[src/rtl/nlp16_pkg.sv]
// Shared types and constants for the nlp16 core: word width, instruction length,
// fetch FSM state encoding and PC arithmetic.
package nlp16_pkg;

  localparam int unsigned WORD_W     = 16;
  localparam int unsigned INST_WORDS = 2;

  typedef logic [WORD_W-1:0] word_t;

  typedef enum logic [1:0] {
    FETCH1 = 2'd0,
    FETCH2 = 2'd1,
    HOLD   = 2'd2,
    HALT   = 2'd3
  } fetch_state_t;

  // PC arithmetic wraps modulo 2^WORD_W
  function automatic word_t pc_add(input word_t pc, input int unsigned n);
    return pc + WORD_W'(n);
  endfunction

endpackage

[src/rtl/bus_watchdog.sv]
// Bus timeout counter: counts stalled request cycles and flags expiry on the
// cycle whose increment would reach TIMEOUT-1.
module bus_watchdog #(
  parameter int unsigned TIMEOUT = 16
) (
  input  logic clk,
  input  logic rst,
  input  logic clear,
  input  logic count_en,
  output logic expired
);

  localparam int unsigned CNT_W = $clog2(TIMEOUT) + 1;
  localparam logic [CNT_W-1:0] LAST_CNT = CNT_W'(TIMEOUT - 2);

  logic [CNT_W-1:0] count_q;
  logic [CNT_W-1:0] count_d;

  // Expiry is decoded from the count register and the current stall condition
  assign expired = count_en && (count_q == LAST_CNT);

  always_comb begin
    count_d = count_q;
    if (clear) begin
      count_d = '0;
    end else if (count_en && !expired) begin
      count_d = count_q + CNT_W'(1);
    end
  end

  always_ff @(posedge clk) begin
    if (rst) begin
      count_q <= '0;
    end else begin
      count_q <= count_d;
    end
  end

endmodule

[src/rtl/instruction_fetch.sv]
// Two-word instruction fetch: reads opcode/operand words from instruction memory,
// hands them to the decoder over valid/ready, and handles redirects and bus timeouts.
module instruction_fetch
  import nlp16_pkg::*;
#(
  parameter logic [15:0] RESET_PC = 16'h0000,
  parameter int unsigned TIMEOUT  = 16
) (
  input  logic        i_clk,
  input  logic        i_rst,
  output logic        o_mem_req,
  output logic [15:0] o_mem_addr,
  input  logic        i_mem_ack,
  input  logic [15:0] i_mem_rdata,
  input  logic        i_redirect,
  input  logic [15:0] i_redirect_pc,
  output logic [15:0] o_ir1,
  output logic [15:0] o_ir2,
  output logic [15:0] o_pc,
  output logic        o_valid,
  input  logic        i_ready,
  output logic        o_err
);

  fetch_state_t state_q, state_d;
  word_t        pc_q, pc_d;
  word_t        ir1_q, ir1_d;
  word_t        ir2_q, ir2_d;
  logic         valid_q, valid_d;
  logic         err_q, err_d;
  logic         run_q, run_d;

  logic ack_c;
  logic redirect_c;
  logic handshake_c;
  logic wd_clear_c;
  logic wd_count_c;
  logic wd_expired_c;

  // run_q keeps the request low for the first cycle after reset
  assign o_mem_req  = run_q && ((state_q == FETCH1) || (state_q == FETCH2));
  assign o_mem_addr = (state_q == FETCH2) ? pc_add(pc_q, 1) : pc_q;

  assign ack_c       = o_mem_req && i_mem_ack;
  assign redirect_c  = i_redirect && (state_q != HALT);
  assign handshake_c = valid_q && i_ready;
  assign wd_count_c  = o_mem_req && !i_mem_ack;
  assign wd_clear_c  = ack_c || redirect_c || (state_d != state_q);

  bus_watchdog #(
    .TIMEOUT (TIMEOUT)
  ) u_watchdog (
    .clk      (i_clk),
    .rst      (i_rst),
    .clear    (wd_clear_c),
    .count_en (wd_count_c),
    .expired  (wd_expired_c)
  );

  always_comb begin
    state_d = state_q;
    pc_d    = pc_q;
    ir1_d   = ir1_q;
    ir2_d   = ir2_q;
    valid_d = valid_q;
    err_d   = err_q;
    run_d   = 1'b1;

    // Redirect beats any ack or handshake in the same cycle
    if (redirect_c) begin
      state_d = FETCH1;
      pc_d    = i_redirect_pc;
      valid_d = 1'b0;
    end else begin
      unique case (state_q)
        FETCH1: begin
          if (ack_c) begin
            ir1_d   = i_mem_rdata;
            state_d = FETCH2;
          end else if (wd_expired_c) begin
            state_d = HALT;
            err_d   = 1'b1;
          end
        end
        FETCH2: begin
          if (ack_c) begin
            ir2_d   = i_mem_rdata;
            valid_d = 1'b1;
            state_d = HOLD;
          end else if (wd_expired_c) begin
            state_d = HALT;
            err_d   = 1'b1;
          end
        end
        HOLD: begin
          if (handshake_c) begin
            valid_d = 1'b0;
            pc_d    = pc_add(pc_q, INST_WORDS);
            state_d = FETCH1;
          end
        end
        HALT: begin
          valid_d = 1'b0;
          err_d   = 1'b1;
        end
        default: begin
          state_d = HALT;
          err_d   = 1'b1;
        end
      endcase
    end
  end

  always_ff @(posedge i_clk) begin
    if (i_rst) begin
      state_q <= FETCH1;
      pc_q    <= RESET_PC;
      ir1_q   <= '0;
      ir2_q   <= '0;
      valid_q <= 1'b0;
      err_q   <= 1'b0;
      run_q   <= 1'b0;
    end else begin
      state_q <= state_d;
      pc_q    <= pc_d;
      ir1_q   <= ir1_d;
      ir2_q   <= ir2_d;
      valid_q <= valid_d;
      err_q   <= err_d;
      run_q   <= run_d;
    end
  end

  assign o_ir1   = ir1_q;
  assign o_ir2   = ir2_q;
  assign o_pc    = pc_q;
  assign o_valid = valid_q;
  assign o_err   = err_q;

endmodule
[config.mk]
export PLATFORM = ihp-sg13g2
export DESIGN_NAME = instruction_fetch
export DESIGN_NICKNAME = d
export VERILOG_FILES = /design/src/rtl/nlp16_pkg.sv /design/src/rtl/bus_watchdog.sv /design/src/rtl/instruction_fetch.sv
export SDC_FILE = /design/constraint.sdc
export NUM_CORES = 1
export LEC_CHECK = 0
export BUFFER_PORTS_ARGS = -buffer_cell sg13g2_buf_2
export CAP_MARGIN = 25
export CORE_MARGIN = 25
export CORE_UTILIZATION = 40
export DETAILED_ROUTE_END_ITERATION = 8
export REMOVE_ABC_BUFFERS = 1
export SETUP_SLACK_MARGIN = 0.4
export SYNTH_ARGS = -nofsm -noshare
export SYNTH_HDL_FRONTEND = slang
export SYNTH_SLANG_ARGS = --single-unit
[constraint.sdc]
create_clock -name i_clk -period 3.1 [get_ports i_clk]
set_input_delay 0.93 -clock i_clk [delete_from_list [all_inputs] [get_ports i_clk]]
set_output_delay 0.93 -clock i_clk [all_outputs]
set_load 0.05 [all_outputs]
[ihp-sg13g2_excerpts/config.mk]
# Excerpt of ihp-sg13g2/config.mk
# A value set with ?= is a default, which the design's own settings replace.
export DONT_USE_CELLS += \
sg13g2_lgcp_1 \
sg13g2_sighold \
sg13g2_slgcp_1 \
sg13g2_dfrbp_2
export IO_PLACER_V ?= Metal2
export IO_PLACER_H ?= Metal3
export CORE_MARGIN ?= 17.5
export PLACE_DENSITY ?= 0.65
export MIN_ROUTING_LAYER    ?= Metal2
export MAX_ROUTING_LAYER    ?= Metal5
[ihp-sg13g2_excerpts/tech.lef]
# Excerpt of ihp-sg13g2/lef/sg13g2_tech.lef
LAYER Metal2
  TYPE ROUTING ;
  DIRECTION VERTICAL ;
  PITCH 0.48 ;
  WIDTH 0.20 ;
END Metal2
LAYER Metal3
  TYPE ROUTING ;
  DIRECTION HORIZONTAL ;
  PITCH 0.42 ;
  WIDTH 0.20 ;
END Metal3
LAYER Metal4
  TYPE ROUTING ;
  DIRECTION VERTICAL ;
  PITCH 0.48 ;
  WIDTH 0.20 ;
END Metal4
LAYER Metal5
  TYPE ROUTING ;
  DIRECTION HORIZONTAL ;
  PITCH 0.42 ;
  WIDTH 0.20 ;
END Metal5
# Excerpt of ihp-sg13g2/lef/sg13g2_stdcell.lef
SITE CoreSite
  CLASS CORE ;
  SIZE 0.48 BY 3.78 ;
END CoreSite
[ihp-sg13g2_excerpts/setRC.tcl]
# Excerpt of ihp-sg13g2/setRC.tcl
# kohm/um and pF/um, for estimates until the routed wires are extracted.
set_layer_rc -layer Metal2 -resistance 2.53519E-03 -capacitance 1.69121E-04
set_layer_rc -layer Metal3 -resistance 1.54329E-03 -capacitance 1.82832E-04
set_layer_rc -layer Metal4 -resistance 6.31424E-04 -capacitance 1.66454E-04
set_layer_rc -layer Metal5 -resistance 6.84051E-04 -capacitance 8.57431E-05
set_wire_rc -signal -resistance 2.07259E-03 -capacitance 1.73072E-04
set_wire_rc -clock -resistance 2.48603E-03 -capacitance 1.44812E-04
[ihp-sg13g2_excerpts/cells.lib]
/* Parts of the Liberty data used for synthesis and timing (excerpt, values as in the source). It
   holds, for a selection of cell families, the type with the most total area after synthesis of the
   first run. It also covers part of the worst setup path after layout of the first run. Some of
   that path's arcs have their delay table, with only the index points near the path's slews and
   loads. Of an arc's conditions, only those that set its delay on the path are kept. Everything
   else is left out. */
/* ihp-sg13g2/lib/sg13g2_stdcell_typ_1p20V_25C.lib */
library (sg13g2_stdcell_typ_1p20V_25C) {
  delay_model : table_lookup;
  capacitive_load_unit (1,pf);
  leakage_power_unit : "1pW";
  time_unit : "1ns";
  voltage_unit : "1V";
  nom_temperature : 25;
  nom_voltage : 1.2;
  operating_conditions (sg13g2_stdcell_typ_1p20V_25C) {
    process : 1;
    temperature : 25;
    voltage : 1.2;
  }
  lu_table_template (TIMING_DELAY_7x7ds1) {
    variable_1 : input_net_transition;
    variable_2 : total_output_net_capacitance;
  }
  cell (sg13g2_a21oi_1) {
    area : 9.072;
    cell_leakage_power : 114.477;
    pin (Y) {
      direction : "output";
      function : "!((A1*A2)+B1)";
    }
    pin (A1) {
      direction : "input";
      capacitance : 0.00301392;
      rise_capacitance : 0.00298592;
      fall_capacitance : 0.00304192;
    }
    pin (A2) {
      direction : "input";
      capacitance : 0.00304949;
      rise_capacitance : 0.00309582;
      fall_capacitance : 0.00300316;
    }
    pin (B1) {
      direction : "input";
      capacitance : 0.00287829;
      rise_capacitance : 0.0029488;
      fall_capacitance : 0.00280779;
    }
  }
  cell (sg13g2_buf_4) {
    area : 14.5152;
    pin (X) {
      direction : "output";
      function : "A";
      timing () {
        related_pin : "A";
        timing_sense : positive_unate;
        timing_type : combinational;
        cell_fall (TIMING_DELAY_7x7ds1) {
          index_1 ("0.0966, 0.174");
          index_2 ("0.001, 0.0936");
          values ( \
            "0.0998451, 0.165055", \
            "0.124525, 0.191821" \
          );
        }
      }
    }
    pin (A) {
      direction : "input";
      capacitance : 0.00370215;
      rise_capacitance : 0.0038592;
      fall_capacitance : 0.00354511;
    }
  }
  cell (sg13g2_dfrbpq_1) {
    area : 48.9888;
    cell_leakage_power : 510.516;
    pin (Q) {
      direction : "output";
      function : "IQ";
      timing () {
        related_pin : "CLK";
        timing_sense : non_unate;
        timing_type : rising_edge;
        cell_rise (TIMING_DELAY_7x7ds1) {
          index_1 ("0.0186, 0.0966");
          index_2 ("0.001, 0.0234, 0.039");
          values ( \
            "0.156312, 0.221556, 0.264872", \
            "0.193883, 0.259702, 0.303134" \
          );
        }
      }
    }
    pin (CLK) {
      direction : "input";
      capacitance : 0.00276968;
      rise_capacitance : 0.00296935;
      fall_capacitance : 0.00253673;
    }
    pin (D) {
      direction : "input";
      capacitance : 0.00141962;
      rise_capacitance : 0.00140953;
      fall_capacitance : 0.00142972;
    }
    pin (RESET_B) {
      direction : "input";
      capacitance : 0.00508666;
      rise_capacitance : 0.00509659;
      fall_capacitance : 0.00507838;
    }
    ff (IQ,IQN) {
      clear : "RESET_B'";
      clocked_on : "CLK";
      next_state : "D";
    }
  }
  cell (sg13g2_nand2_1) {
    area : 7.2576;
    cell_leakage_power : 81.2456;
    pin (Y) {
      direction : "output";
      function : "!(A*B)";
    }
    pin (A) {
      direction : "input";
      capacitance : 0.00288593;
      rise_capacitance : 0.00292764;
      fall_capacitance : 0.00284422;
    }
    pin (B) {
      direction : "input";
      capacitance : 0.00297812;
      rise_capacitance : 0.00309603;
      fall_capacitance : 0.0028602;
    }
  }
  cell (sg13g2_nor3_1) {
    area : 9.072;
    pin (Y) {
      direction : "output";
      function : "!(A+B+C)";
      timing () {
        related_pin : "B";
        timing_sense : negative_unate;
        timing_type : combinational;
        cell_rise (TIMING_DELAY_7x7ds1) {
          index_1 ("0.0186, 0.0966");
          index_2 ("0.001, 0.0234, 0.039");
          values ( \
            "0.0713288, 0.270165, 0.406929", \
            "0.0964829, 0.298894, 0.436026" \
          );
        }
      }
    }
    pin (A) {
      direction : "input";
      capacitance : 0.00301098;
      rise_capacitance : 0.00297013;
      fall_capacitance : 0.00305182;
    }
    pin (B) {
      direction : "input";
      capacitance : 0.00302226;
      rise_capacitance : 0.00301265;
      fall_capacitance : 0.00303188;
    }
    pin (C) {
      direction : "input";
      capacitance : 0.00289876;
      rise_capacitance : 0.00297618;
      fall_capacitance : 0.00282134;
    }
  }
  cell (sg13g2_o21ai_1) {
    area : 9.072;
    cell_leakage_power : 126.64;
    pin (Y) {
      direction : "output";
      function : "!((A1+A2)*B1)";
    }
    pin (A1) {
      direction : "input";
      capacitance : 0.00337155;
      rise_capacitance : 0.00346418;
      fall_capacitance : 0.00327892;
    }
    pin (A2) {
      direction : "input";
      capacitance : 0.0033406;
      rise_capacitance : 0.00352754;
      fall_capacitance : 0.00315366;
    }
    pin (B1) {
      direction : "input";
      capacitance : 0.00320963;
      rise_capacitance : 0.00329962;
      fall_capacitance : 0.00311964;
    }
  }
  cell (sg13g2_xnor2_1) {
    area : 14.5152;
    cell_leakage_power : 194.767;
    pin (Y) {
      direction : "output";
      function : "!(A^B)";
      timing () {
        related_pin : "B";
        timing_sense : positive_unate;
        timing_type : combinational;
        when : "A";
        cell_rise (TIMING_DELAY_7x7ds1) {
          index_1 ("0.0966, 0.174");
          index_2 ("0.001, 0.0234");
          values ( \
            "0.100331, 0.168662", \
            "0.121679, 0.190904" \
          );
        }
      }
    }
    pin (A) {
      direction : "input";
      capacitance : 0.00562179;
      rise_capacitance : 0.00565498;
      fall_capacitance : 0.0055886;
    }
    pin (B) {
      direction : "input";
      capacitance : 0.00508831;
      rise_capacitance : 0.00510961;
      fall_capacitance : 0.00506701;
    }
  }
}
Word-level counts from Yosys, hierarchy flattened:

Index checks and enable logic that the tools add are counted.

* output and inout port bits: 67
* bits of input ports: 37
* register bits: 58

* multiplexer cells: 17
* add/sub/neg operators: 3
* reductions and logical operators: 25
* bitwise operators: 1
* eq/ne operators: 10

Operators by type and width (number)
* 16-bit two-way mux: 4
* 16-bit by 1-bit adder with 16-bit output, second input constant: 1
* 16-bit by 2-bit adder with 16-bit output, second input constant: 1
* 2-bit two-way mux: 5
* 3-bit AND reduction: 3
* 2-bit != test, second input constant: 4
* 1-bit logical AND: 7
* 2-bit case mux with 3 select lines: 1
* 2-bit nonzero test: 3
* 2-bit OR reduction: 3
* 5-bit by 1-bit adder with 5-bit output, second input constant: 1
* 5-bit by 4-bit == test with 1-bit output, second input constant: 1
* 1-bit two-way mux: 5
* 2-bit == test, second input constant: 2
* 4-bit AND reduction: 1
* 1-bit logical OR: 3
* 1-bit case mux with 3 select lines: 1
* 3-bit nonzero test: 1
* 2-bit by 1-bit == test with 1-bit output, second input constant: 1
* 1-bit zero test: 2
* 2-bit zero test: 1
* 2-bit by 1-bit != test with 1-bit output, second input constant: 1
* 2-bit != test: 1
* 1-bit case mux with 2 select lines: 1
* other kinds (2): 2

Logic depth before layout (Yosys ltp):

Gate-level depths: netlist of the first run.

* depth after elaboration: 12
* mapped depth: 7

Hierarchy:

From an unflattened synthesis of the first run, not the netlist that was laid out.

* cell total of the unflattened synthesis: 348
* area total of the unflattened synthesis: 5501.1 sq um

By module, submodules not included
* instruction_fetch: cells an instance 321, area an instance 5047.5 sq um, instances 1
* bus_watchdog: cells an instance 27, area an instance 453.6 sq um, instances 1

Worst setup path before layout of the first run:

No wires, ideal clock.

* path type: register -> output
* from: register pc_q[2] (netlist: o_pc[2])
* to: output port o_mem_addr[15]
* stages on the path, launching flop included: 6
* data required time: 2170 ps
* data arrival time: 1498 ps
* path slack: 672 ps
* cell sequence: dfrbpq_1 > nand4_1 > buf_4 > nor4_2 > nand4_1 > xnor2_1

* longest elaborated chain between the ends: 2

Ends and longest elaborated chain
* start, declared: RTL line instruction_fetch.sv:26 `word_t pc_q, pc_d;`
* start signal, assigned: RTL line instruction_fetch.sv:125 `pc_q <= pc_d;`
* 16-bit by 1-bit adder with 16-bit output: RTL line nlp16_pkg.sv:19 `return pc + WORD_W'(n);`
* 16-bit two-way mux: RTL line instruction_fetch.sv:42 `assign o_mem_addr = (state_q == FETCH2) ? pc_add(pc_q, 1) : pc_q;`
* end, declared: RTL line instruction_fetch.sv:12 `output logic [15:0] o_mem_addr,`

No other way between the ends.

Worst setup path after layout of the first run:

* from: register pc_q[2] (netlist: o_pc[2])
* to: output port o_mem_addr[10]

Same word-level chain as after synthesis.

The excerpt's cells in the synthesized netlist of the first run:

Cells by type
* dfrbpq_1: number 58, area of all instances 2841.4 sq um
* nand2_1: number 82, area of all instances 595.1 sq um
* a21oi_1: number 47, area of all instances 426.4 sq um
* xnor2_1: number 17, area of all instances 246.8 sq um
* o21ai_1: number 18, area of all instances 163.3 sq um
* nor3_1: number 15, area of all instances 136.1 sq um
* buf_4: number 1, area of all instances 14.5 sq um
* types not in the excerpt (22): number 133, area of all instances 1322.7 sq um
* total: number 371, area of all instances 5746.2 sq um

Slew, load and delay along the final worst setup path of the first run:

With extracted wires. A load is pins plus wire; the timer also models wire resistance, so a delay can differ from the table's value at that load.

* path type: register -> output
* clock arrival at the launching flip-flop: 0.3273 ns

Arc by arc
* dfrbpq_1: arc CLK -> Q, transitions rise -> rise, input wire delay 0.0000 ns, input slew 0.0308 ns, load capacitance 0.0295 pF, arc delay 0.2442 ns, output arrival 0.5716 ns
* nand4_1: arc B -> Y, transitions rise -> fall, input wire delay 0.0001 ns, input slew 0.1250 ns, load capacitance 0.0057 pF, arc delay 0.1434 ns, output arrival 0.7152 ns
* buf_4: arc A -> X, transitions fall -> fall, input wire delay 0.0001 ns, input slew 0.1118 ns, load capacitance 0.0352 pF, arc delay 0.1282 ns, output arrival 0.8435 ns
* nor3_1: arc B -> Y, transitions fall -> rise, input wire delay 0.0012 ns, input slew 0.0427 ns, load capacitance 0.0166 pF, arc delay 0.2182 ns, output arrival 1.0628 ns
* nor2b_1: arc B_N -> Y, transitions rise -> rise, input wire delay 0.0001 ns, input slew 0.2584 ns, load capacitance 0.0082 pF, arc delay 0.1864 ns, output arrival 1.2494 ns
* xnor2_1: arc B -> Y, transitions rise -> rise, input wire delay 0.0001 ns, input slew 0.1086 ns, load capacitance 0.0074 pF, arc delay 0.1231 ns, output arrival 1.3726 ns
* buf_2: arc A -> X, transitions rise -> rise, input wire delay 0.0001 ns, input slew 0.0991 ns, load capacitance 0.0539 pF, arc delay 0.1749 ns, output arrival 1.5476 ns

* data arrival time: 1.5485 ns
* data required time: 2.1700 ns
* path slack: 0.6215 ns

==> results of run 1 <==
## placed cells by master (no fill, tap or decap), types with 5 or more instances in the layout
cell               n
sg13g2_buf_2     103
sg13g2_buf_1      32
sg13g2_a221oi_1   14
sg13g2_nor2_1     17
sg13g2_and3_1      5
sg13g2_inv_1      22
sg13g2_and2_1      6
sg13g2_tiehi      58
sg13g2_nor3_1     15
sg13g2_a21oi_1    47
sg13g2_o21ai_1    18
sg13g2_nand3_1     8
sg13g2_nor4_1     10
sg13g2_nand2_1    82
sg13g2_xnor2_1    17
sg13g2_buf_8      16
sg13g2_dfrbpq_1   58
sg13g2_nand4_1     5
## critical path, cell delays in order (launching register included)
cell	delay [ps]
sg13g2_dfrbpq_1	240
sg13g2_nand4_1	140
sg13g2_buf_4	130
sg13g2_nor3_1	220
sg13g2_nor2b_1	190
sg13g2_xnor2_1	120
sg13g2_buf_2	170
## sequential cells by signal (all words and copies together) (netlist names)
signal,flops
o_err,1
o_ir1,16
o_ir2,16
o_pc,16
o_valid,1
run_q,1
state_q,2
u_watchdog.count_q,5
## what timing repair did
action,4_1_cts,5_1_grt
hold buffers,0,0
pin swaps,0,1
setup endpoints to repair,3,1
setup buffers,2,1
## worst max-delay path by stage
stage               cells past startpoint  slack, ps     from              to
CTS                                     5        490  o_pc[0]  o_mem_addr[10]
global route                            6        450  o_pc[1]  o_mem_addr[15]
detailed placement                      5        700  o_pc[1]  o_mem_addr[10]
finish                                  6        620  o_pc[2]  o_mem_addr[10]
global placement                        5        770  o_pc[2]  o_mem_addr[10]
floorplan                               4        480  o_pc[2]  o_mem_addr[15]
## layer usage
metal   share of wire  wire length, um
Metal4          0.012              168
Metal3           0.49             7030
Metal5              0                0
Metal2           0.50             7100
## power groups by stage
stage / clock, mW / sequential, mW / combinational [mW]
after global routing: 0.673 / 1.05 / 0.182
after floorplan: 0 / 1.09 / 0.0678
after global placement: 0 / 1.06 / 0.166
after detailed placement: 0 / 1.06 / 0.167
final: 0.623 / 1.05 / 0.168
after CTS: 0.638 / 1.05 / 0.168
## cell type report
cell class	count	area [sq um]
timing repair buffer	136	1180
inverter	16	87.1
clock buffer	17	392
tie	58	421
sequential	58	2840
fill	849	6350
multi-input combinational	274	2640
clock inverter	6	32.7
## per-stage QoR
step | util | hold WS (ps)
after floorplan | - | 305
after global placement | 0.512 | 283
after detailed placement | 0.512 | 286
after CTS | 0.544 | 295
after global routing | 0.545 | 314
final | 0.545 | 292
## kinds of logic (layout without fill, tap and decap cells)
group           Yosys count  count (layout)
xor+xnor                 21              21
compound gates           83              83
other cells               1              58
buf+inv                  38             175
simple gates            168             168
mux                       2               2
flops                    58              58
==> results_tabular.tex, run 1 <==
\begin{tabular}{lr}
\hline
Metric & Value \\
\hline
\multicolumn{2}{l}{\textbf{Power}} \\
Relative contribution of sequential cells to total power & 0.570 \\
Combinational Power Share & 0.091 \\
Clock network fraction of design power & 0.339 \\
Internal Power & around 1.5 mW \\
Maximum vdd ir drop & 9.54 mV \\
Power density relative to cell area & between 200 and 250 nW/um\^{}2 \\
Leakage power & between 400 and 500 nW \\
Total power consumption of the routed design & 1.84 mW \\
Switching power & 0.359 mW \\
Switching share of total power & 0.195 \\
\multicolumn{2}{l}{\textbf{Synthesis}} \\
Multiplexer share of the synthesized area & 0.00632 \\
Dominant synthesized flop cell & sg13g2\_dfrbpq\_1 \\
Post-synth design cell area & 5750 sq um \\
Count of state elements after synthesis & 58 \\
Dominant cells by area after synthesis & sg13g2\_dfrbpq\_1, sg13g2\_nand2\_1, sg13g2\_a21oi\_1 \\
XOR/XNOR Fraction of Synth Area & 0.0530 \\
Combinational family with the most area after synthesis & simple AND/OR/NAND/NOR gates \\
Part of the Yosys area used for sequential elements & 0.494 \\
Portion of synthesized cell area occupied by the leading cell type & 0.494 \\
Number of warning messages in the yosys log & 1 \\
Mean instance size in the synthesized netlist & around 15 sq um \\
Leading cell type by number of instances after synthesis & sg13g2\_nand2\_1 \\
Synthesized-area fraction occupied by ao, oa, aoi and oai cells & 0.147 \\
Cell taking the most area after synthesis & sg13g2\_dfrbpq\_1 \\
List of most frequent post-synthesis cells & sg13g2\_nand2\_1, sg13g2\_dfrbpq\_1, sg13g2\_a21oi\_1 \\
Simple logic cell fraction of the synthesized area & 0.254 \\
Cells after Synth & 371 \\
Unique cell type count in the Yosys netlist & 29 \\
\multicolumn{2}{l}{\textbf{Routing}} \\
Post-route DRC violation count & 0 \\
Total length of routed wires & between 10000 and 15000 um \\
Via density & 5.57 \\
Number of DRC violations after detailed-routing iteration 0 & 213 \\
DR vias & 3145 \\
Router iterations before antenna repair & 4 \\
Antenna-violating nets left & 0 \\
Post-DR wirelength/cell & 25.3 um \\
\multicolumn{2}{l}{\textbf{Clock network}} \\
Maximum number of buffers from clock root to sink & 2 \\
Clock latency of the later-clocked register in the worst-skew pair & 330 ps \\
TritonCTS clock tree & done \\
Number of CTS-inserted buffers & 17 \\
CTS resizes & 0 \\
Number of clock sinks seen by CTS & 58 \\
Clk pin slew, worst setup/hold paths & 30 ps \\
Library cell used as clock root buffer & sg13g2\_buf\_4 \\
H-tree depth reported by CTS & 4 \\
\multicolumn{2}{l}{\textbf{Final layout}} \\
Ant diodes & 0 \\
Non-Filler Instances & 565 \\
Fin area & 7600 sq um \\
Area growth, synth to finish & 32.2\% \\
Total number of nets in the final design & between 500 and 600 \\
Fraction of final layout cells with drive strength greater than 1 & 0.223 \\
\multicolumn{2}{l}{\textbf{STA}} \\
Final TNS setup & 0 ps \\
Post-Route Skew & about 4.3 ps \\
Slack of the critical path & 621 ps \\
Number of endpoints with negative hold slack in the final report & 0 \\
Slew Limit Headroom & 0.859 \\
Maximum frequency from static timing analysis & around 400 MHz \\
Final Critical Period & about 2500 ps \\
Final-report setup violation count & 0 \\
Fin. max-slew vios & 0 \\
Pins over their fanout limit & 1 \\
Fraction of the cycle the final worst path needs & 0.800 \\
Unrepaired setup endpoints after global routing & no \\
Slew @ Worst Pin & 354 ps \\
\multicolumn{2}{l}{\textbf{Floorplanning}} \\
Taps Inserted & 0 \\
Starting density of the core & 0.412 \\
Height of the die & roughly 170 um \\
IO Pins & around 100 \\
Floorplan core area & 13900 sq um \\
Die Outline Area & 28900 sq um \\
Total number of placement rows & 31 \\
Horiz. Die Dim & 170 um \\
\multicolumn{2}{l}{\textbf{Global route}} \\
Metal2 demand-to-capacity share in global routing & 0.158 \\
Total routing usage reported by global routing & 0.0677 \\
Overall overflow remaining after global route & 0 \\
Most used routing layer & Metal2 \\
Via count of the first global-routing pass & 3265 \\
GR Metal3 Demand/Resource & 0.116 \\
Antenna violations before repair & 0 \\
Global-route wire length before repair & 21700 um \\
Maximum number of pins on one net before global-route repair & 17 \\
GR Util Metal4 & 0.00110 \\
\multicolumn{2}{l}{\textbf{Worst hold path}} \\
Min-Delay Endpoint & o\_ir2[2] \\
Classification of the worst-slack hold path & flip-flop to flip-flop \\
HP Start & o\_ir2[2] \\
Cell count of the worst hold path & 2 \\
\multicolumn{2}{l}{\textbf{Setup path}} \\
Endpoint of the worst register-to-register path & o\_pc[1] \\
Endpoint type of the worst setup path & output port \\
Crit path required time & 2170 ps \\
Startpoint types & flip-flop \\
Worst r2r src & state\_q[1] \\
Slack of the worst reg-to-reg path & 1660 ps \\
R2R depth & 6 \\
Data arrival time of the critical path & $\sim$1600 ps \\
Critical path type & flip-flop to output port \\
Top fanout value on the critical path & 7 \\
\multicolumn{2}{l}{\textbf{Placement}} \\
Dpl hpwl & 11500 um \\
Number of port buffers & 103 \\
Total placed instance area & 7140 sq um \\
Placed cells & 539 \\
Final GP Congestion & 0.546 \\
Placement Setup Slack & 701 ps \\
\multicolumn{2}{l}{\textbf{Status}} \\
Failing checks & max-fanout violations \\
Run status & finished with violations \\
\multicolumn{2}{l}{\textbf{Job}} \\
Max-cap violations & 0 \\
\hline
\end{tabular}
(Power assumes the default switching activity.)
==> run 2, diff against run 1 <==
--- a/config.mk
+++ b/config.mk
@@ -10,6 +10,7 @@
 export CORE_MARGIN = 25
 export CORE_UTILIZATION = 40
 export DETAILED_ROUTE_END_ITERATION = 8
+export PLACE_DENSITY = 0.67
 export REMOVE_ABC_BUFFERS = 1
 export SETUP_SLACK_MARGIN = 0.4
 export SYNTH_ARGS = -nofsm -noshare
==> constraint.sdc (replaced) <==
create_clock -name i_clk -period 2.05 [get_ports i_clk]
set_input_delay 0.615 -clock i_clk [delete_from_list [all_inputs] [get_ports i_clk]]
set_output_delay 0.615 -clock i_clk [all_outputs]
set_load 0.05 [all_outputs]
==> run 2 against run 1 <==
The run still ends with max-fanout violations unresolved; worst hold slack gained 2.5 ps; combinational power grew 75%; non-clock buffer count grew 34; routed wire length grew 7.5%; critical endpoint is now o_mem_addr[12].
==> results_tabular.tex, run 2 (synthesis gave the netlist of run 1 again) <==
\begin{tabular}{lr}
\hline
Metric & Value \\
\hline
\multicolumn{2}{l}{\textbf{Global route}} \\
Total routing usage reported by global routing & 0.0716 (+0.00391) \\
Maximum number of pins on one net before global-route repair & 17 (unchanged) \\
Overall overflow remaining after global route & 0 (unchanged) \\
Global-route wire length before repair & 22900 um (+5.8\%) \\
Antenna violations before repair & 0 (unchanged) \\
Via count of the first global-routing pass & 3339 (+2.3\%) \\
\multicolumn{2}{l}{\textbf{Routing}} \\
Antenna-violating nets left & 0 (unchanged) \\
Post-DR wirelength/cell & 25.7 um (+1.4\%) \\
Router iterations before antenna repair & 4 (unchanged) \\
Post-route DRC violation count & 0 (unchanged) \\
DR vias & 3298 (+4.9\%) \\
Total length of routed wires & 15400 um (+7.5\%) \\
Number of DRC violations after detailed-routing iteration 0 & 242 (+14\%) \\
Via density & 5.51 (-1.1\%) \\
\multicolumn{2}{l}{\textbf{Placement}} \\
Placement Setup Slack & 133 ps (-568 ps) \\
Number of port buffers & 103 (unchanged) \\
Dpl hpwl & 11600 um (+1.2\%) \\
Final GP Congestion & 0.546 (about the same) \\
\multicolumn{2}{l}{\textbf{Worst hold path}} \\
Cell count of the worst hold path & 2 (unchanged) \\
Classification of the worst-slack hold path & flip-flop to flip-flop \\
\multicolumn{2}{l}{\textbf{Job}} \\
Max-cap violations & 0 (unchanged) \\
\multicolumn{2}{l}{\textbf{Floorplanning}} \\
Starting density of the core & 0.412 (unchanged) \\
Floorplan core area & 13900 sq um (unchanged) \\
IO Pins & 104 (unchanged) \\
Taps Inserted & 0 (unchanged) \\
Die Outline Area & 28900 sq um (unchanged) \\
Total number of placement rows & 31 (unchanged) \\
Horiz. Die Dim & 170 um (unchanged) \\
Height of the die & 170 um (unchanged) \\
\multicolumn{2}{l}{\textbf{Final layout}} \\
Final cell utilization of the core & 0.588 (+0.0429) \\
Ant diodes & 0 (unchanged) \\
Multi-input logic area & 2690 sq um (+1.9\%) \\
Area growth, synth to finish & 42.6\% \\
Sequential Area & 2860 sq um (+0.57\%) \\
Total number of nets in the final design & 632 (+5.7\%) \\
Leading cell type in the layout, fill and taps excluded & sg13g2\_buf\_2 \\
Fraction of final layout cells with drive strength greater than 1 & 0.269 (+0.0458) \\
Commonest cells after routing, fill and taps aside & sg13g2\_buf\_2, sg13g2\_nand2\_1, sg13g2\_tiehi \\
Fillers & 781 (-8.0\%) \\
\multicolumn{2}{l}{\textbf{Power}} \\
Total power consumption of the routed design & 2.82 mW (+53\%) \\
Power density relative to cell area & 344 nW/um\^{}2 (+42\%) \\
Maximum vdd ir drop & 11.7 mV (+23\%) \\
Leakage power & 408 nW (-3.7\%) \\
\multicolumn{2}{l}{\textbf{Clock network}} \\
Number of clock sinks seen by CTS & 58 (unchanged) \\
Maximum number of buffers from clock root to sink & 2 (unchanged) \\
Clock latency of the later-clocked register in the worst-skew pair & 330 ps (about the same) \\
Clk pin slew, worst setup/hold paths & 30 ps (about the same) \\
Number of CTS-inserted buffers & 17 (unchanged) \\
Library cell used as clock root buffer & sg13g2\_buf\_4 \\
TritonCTS clock tree & done \\
H-tree depth reported by CTS & 4 (unchanged) \\
\multicolumn{2}{l}{\textbf{STA}} \\
Hold Slack & 295 ps (+2.55 ps) \\
Fin. max-slew vios & 0 (unchanged) \\
Fraction of the cycle the final worst path needs & 0.991 \\
Pins over their fanout limit & 1 (unchanged) \\
Number of endpoints with negative hold slack in the final report & 0 (unchanged) \\
Final Critical Period & between 2000 and 2500 ps \\
Slew @ Worst Pin & 366 ps (+12.4 ps) \\
Final TNS setup & 0 ps (unchanged) \\
Maximum frequency from static timing analysis & 492 MHz \\
Unrepaired setup endpoints after global routing & yes \\
Slack of the critical path & 19.3 ps (-602 ps) \\
Final-report setup violation count & 0 (unchanged) \\
Slew Limit Headroom & 0.854 (-0.00493) \\
Post-Route Skew & 3.95 ps (-0.355 ps) \\
\multicolumn{2}{l}{\textbf{Setup path}} \\
Startpoint types & flip-flop \\
Critical path type & flip-flop to output port \\
Data arrival time of the critical path & 1420 ps (-130 ps) \\
Top fanout value on the critical path & 5 (-2) \\
Crit path required time & 1430 ps (-740 ps) \\
Endpoint type of the worst setup path & output port \\
R2R depth & 7 (+1) \\
\multicolumn{2}{l}{\textbf{Status}} \\
Run status & finished with violations \\
Failing checks & max-fanout violations \\
\hline
\end{tabular}
## run 2: cell count changes in the layout (fill, tap and decap cells not counted), sizes merged
| cell | delta |
|---|---|
| buf | +34 |
## run 2: power breakdown
part | switching, mW | internal (mW)
combinational | 0.189 | 0.105
clock | 0.345 | 0.596
sequential | 0.0159 | 1.57
## run 2: final timing paths
check / start / slack [ps] / endpoint
setup / recovery: o_pc[1] / 20 / o_mem_addr[12]
hold / removal: o_ir2[11] / 300 / o_ir2[11]
setup reg to reg: state_q[1] / 600 / o_pc[9]
hold reg to reg: o_ir2[11] / 300 / o_ir2[11]
## run 2: per-stage QoR
stage | instance area [sq um] | cells
floorplan | 5990 | 406
global placement | 7190 | 544
detailed placement | 7190 | 544
CTS | 7970 | 586
global route | 8200 | 599
finish | 8200 | 599
## run 2: critical path: stages (launching register included)
cell and delay (ps):
sg13g2_dfrbpq_2 190, sg13g2_nand4_1 120, sg13g2_buf_4 110, sg13g2_nor4_2 230, sg13g2_buf_1 140, sg13g2_nand2_2 50
sg13g2_xnor2_1 130, sg13g2_buf_8 130
## run 2: layout make-up
class | instances | area share
sequential | 58 | 0.349
multi-input combinational | 274 | 0.328
timing repair buffer | 170 | 0.209
tie | 58 | 0.0514
clock buffer | 17 | 0.0478
inverter | 16 | 0.0108
clock inverter | 6 | 0.00398
## run 2: what timing repair did
action / in CTS / in global routing
setup buffers: 19 / 13
pin swaps: 13 / 10
resized for setup: 39 / 26
hold buffers: 0 / 0
endpoints found under the setup margin: 17 / 17
## run 2: metal layers
metal,global-route usage,wire [um],up-vias
Metal2,0.177,7890,1494
Metal1,-,-,1722
Metal3,0.116,7050,82
Metal4,0,420,0
Metal5,0,0,-
==> run 3, diff against run 2 <==
==> constraint.sdc (replaced) <==
create_clock -name i_clk -period 1.8 [get_ports i_clk]
set_input_delay 0.54 -clock i_clk [delete_from_list [all_inputs] [get_ports i_clk]]
set_output_delay 0.54 -clock i_clk [all_outputs]
set_load 0.05 [all_outputs]
==> run 3 against run 2 <==
The run ends with max-fanout violations, negative setup slack unresolved; first-iteration DRC count is 27% lower; clock skew grew 2.6 ps; count of clock-buffer cells in the layout is the same; via count grew 1.2%; largest cell class unchanged; largest power group unchanged.
==> results_tabular.tex, run 3 (synthesis gave the netlist of run 1 again) <==
\begin{tabular}{lr}
\hline
Metric & Value \\
\hline
\multicolumn{2}{l}{\textbf{Routing}} \\
Post-route DRC violation count & 0 (unchanged) \\
Routed wire length on Metal3 & 7150 um (+1.5\%) \\
WL Metal2 & 8060 um (+2.1\%) \\
Total length of routed wires & 15600 um (+1.5\%) \\
Router iterations before antenna repair & 4 (unchanged) \\
Number of DRC violations after detailed-routing iteration 0 & 177 (-27\%) \\
Post-DR wirelength/cell & 25.4 um (-0.98\%) \\
Via density & 5.44 (-1.2\%) \\
Antenna-violating nets left & 0 (unchanged) \\
Wire length on Metal4 & 383 um (-8.8\%) \\
DR vias & 3339 (+1.2\%) \\
\multicolumn{2}{l}{\textbf{Worst hold path}} \\
Classification of the worst-slack hold path & flip-flop to flip-flop \\
Cell count of the worst hold path & 2 (unchanged) \\
\multicolumn{2}{l}{\textbf{Global route}} \\
Total routing usage reported by global routing & 0.0713 (-0.000275) \\
Overall overflow remaining after global route & 0 (unchanged) \\
Global-route wire length before repair & 23100 um (+0.60\%) \\
Maximum number of pins on one net before global-route repair & 17 (unchanged) \\
Antenna violations before repair & 0 (unchanged) \\
Via count of the first global-routing pass & 3394 (+1.6\%) \\
\multicolumn{2}{l}{\textbf{Setup path}} \\
Crit path required time & 1260 ps (-170 ps) \\
Top fanout value on the critical path & 5 (unchanged) \\
Startpoint types & flip-flop \\
Critical path type & flip-flop to output port \\
Data arrival time of the critical path & 1400 ps (-20 ps) \\
Worst r2r src & state\_q[1] \\
Slack of the worst reg-to-reg path & 320 ps (-280 ps) \\
Launch point of the critical path & o\_pc[4] \\
R2R depth & 14 (+7) \\
Capturing element of the worst setup path & o\_mem\_addr[12] \\
Endpoint type of the worst setup path & output port \\
Endpoint of the worst register-to-register path & o\_err \\
\multicolumn{2}{l}{\textbf{Floorplanning}} \\
Starting density of the core & 0.412 (unchanged) \\
Horiz. Die Dim & 170 um (unchanged) \\
Taps Inserted & 0 (unchanged) \\
IO Pins & 104 (unchanged) \\
Height of the die & 170 um (unchanged) \\
Total number of placement rows & 31 (unchanged) \\
Floorplan core area & 13900 sq um (unchanged) \\
Die Outline Area & 28900 sq um (unchanged) \\
\multicolumn{2}{l}{\textbf{STA}} \\
Number of endpoints with negative hold slack in the final report & 0 (unchanged) \\
Unrepaired setup endpoints after global routing & yes \\
Slew Limit Headroom & 0.792 (-0.0624) \\
Post-Route Skew & 6.50 ps (+2.55 ps) \\
Slew @ Worst Pin & 523 ps (+156 ps) \\
Final-report setup violation count & 10 (+10) \\
Final TNS setup & -846 ps (-846 ps) \\
Slack of the critical path & -141 ps (-160 ps) \\
Fraction of the cycle the final worst path needs & 1.08 \\
Fin. max-slew vios & 0 (unchanged) \\
Maximum frequency from static timing analysis & approximately 520 MHz \\
Pins over their fanout limit & 1 (unchanged) \\
Final Critical Period & 1940 ps \\
\multicolumn{2}{l}{\textbf{Placement}} \\
Total placed instance area & 7290 sq um (+1.5\%) \\
Dpl hpwl & 11900 um (+2.0\%) \\
Number of port buffers & 103 (unchanged) \\
Final GP Congestion & 0.548 (+0.38\%) \\
Placement Setup Slack & 124 ps (-9.45 ps) \\
\multicolumn{2}{l}{\textbf{Clock network}} \\
Clock latency of the later-clocked register in the worst-skew pair & 330 ps (about the same) \\
Library cell used as clock root buffer & sg13g2\_buf\_4 \\
Hold buffers post-CTS & 0 (unchanged) \\
Clk pin slew, worst setup/hold paths & 30 ps (about the same) \\
H-tree depth reported by CTS & 4 (unchanged) \\
Number of CTS-inserted buffers & 17 (unchanged) \\
Number of clock sinks seen by CTS & 58 (unchanged) \\
TritonCTS clock tree & done \\
Maximum number of buffers from clock root to sink & 2 (unchanged) \\
\multicolumn{2}{l}{\textbf{Power}} \\
Switching share of total power & 0.195 (about the same) \\
Relative contribution of sequential cells to total power & 0.558 (-0.004) \\
Maximum vdd ir drop & 9.87 mV (-16\%) \\
Clock network fraction of design power & 0.330 (-0.004) \\
Internal Power & 2.60 mW (+15\%) \\
Combinational Power Share & 0.112 (+0.008) \\
Switching power & 0.630 mW (+15\%) \\
Power density relative to cell area & 374 nW/um\^{}2 (+8.6\%) \\
Leakage power & 382 nW (-6.3\%) \\
\multicolumn{2}{l}{\textbf{Final layout}} \\
Fraction of final layout cells with drive strength greater than 1 & 0.290 (+0.0211) \\
Multi-input logic area & 2810 sq um (+4.6\%) \\
Leading cell type in the layout, fill and taps excluded & sg13g2\_buf\_2 \\
Total number of nets in the final design & 647 (+2.4\%) \\
Fin area & 8650 sq um (+5.6\%) \\
Commonest cells after routing, fill and taps aside & sg13g2\_buf\_2, sg13g2\_nand2\_1, sg13g2\_buf\_1 \\
Sequential Area & 2850 sq um (-0.19\%) \\
Area growth, synth to finish & 50.6\% \\
Ant diodes & 0 (unchanged) \\
Fillers & 778 (-0.38\%) \\
\multicolumn{2}{l}{\textbf{Job}} \\
Max-cap violations & 0 (unchanged) \\
\multicolumn{2}{l}{\textbf{Status}} \\
Failing checks & max-fanout violations, negative setup slack \\
Run status & finished with violations \\
\hline
\end{tabular}
## run 3: changes by cell type in the layout (fill, tap and decap cells not counted), moves of 5 or more
cell,before,now
sg13g2_nor4_1,10,4
sg13g2_buf_8,32,38
sg13g2_nor4_2,2,8
sg13g2_buf_2,96,86
sg13g2_buf_1,52,63
sg13g2_nor3_1,13,8
sg13g2_nor3_2,4,9
sg13g2_buf_4,7,12
## run 3: through the flow
stage	total power, mW	cells	hold WS (ps)	utilization
6_report	3.23	614	292	0.620
5_1_grt	3.35	614	312	0.620
4_1_cts	3.24	603	297	0.596
3_5_place_dp	2.12	557	286	0.523
3_3_place_gp	2.12	557	282	0.523
2_1_floorplan	1.99	406	305	-
## run 3: worst min path at each step
stage / slack [ps] / start / to
global route: 310 / o_ir1[1] / o_ir1[1]
floorplan: 310 / u_watchdog.count_q[4] / u_watchdog.count_q[4]
finish: 290 / o_ir2[8] / o_ir2[8]
global placement: 280 / o_ir2[10] / o_ir2[10]
CTS: 300 / o_ir2[8] / o_ir2[8]
detailed placement: 290 / o_err / o_err
## run 3: routing by layer
layer	global-route usage	share of wire	up-vias
Metal5	0	0	-
Metal4	0	0.025	0
Metal3	0.123	0.46	81
Metal2	0.167	0.52	1501
Metal1	-	-	1757
## run 3: timing repair
item,4_1_cts,5_1_grt
pin swaps,17,12
gates resized for setup,68,35
setup buffers,23,11
endpoints found under the setup margin,33,46
cloned,0,0
## run 3: power groups by stage
stage / Clock (mW) / Combinational [mW] / Sequential, mW
final: 1.07 / 0.361 / 1.80
after global routing: 1.16 / 0.388 / 1.81
after CTS: 1.09 / 0.341 / 1.80
after detailed placement: 0 / 0.301 / 1.82
after global placement: 0 / 0.299 / 1.82
after floorplan: 0 / 0.117 / 1.87
## run 3: final cells by class
type                       count  share of cell area
multi-input combinational    274               0.325
timing repair buffer         185               0.237
inverter                      16              0.0103
sequential                    58               0.330
tie                           58              0.0486
clock inverter                 6             0.00377
clock buffer                  17              0.0453
## run 3: critical path: stages (launching register included)
cell and delay, ps:
sg13g2_dfrbpq_1 190, sg13g2_nand4_1 120, sg13g2_buf_2 120, sg13g2_nor4_2 100, sg13g2_buf_2 130, sg13g2_buf_2 90, sg13g2_nand2_2 50, sg13g2_xnor2_1 140
sg13g2_buf_8 130
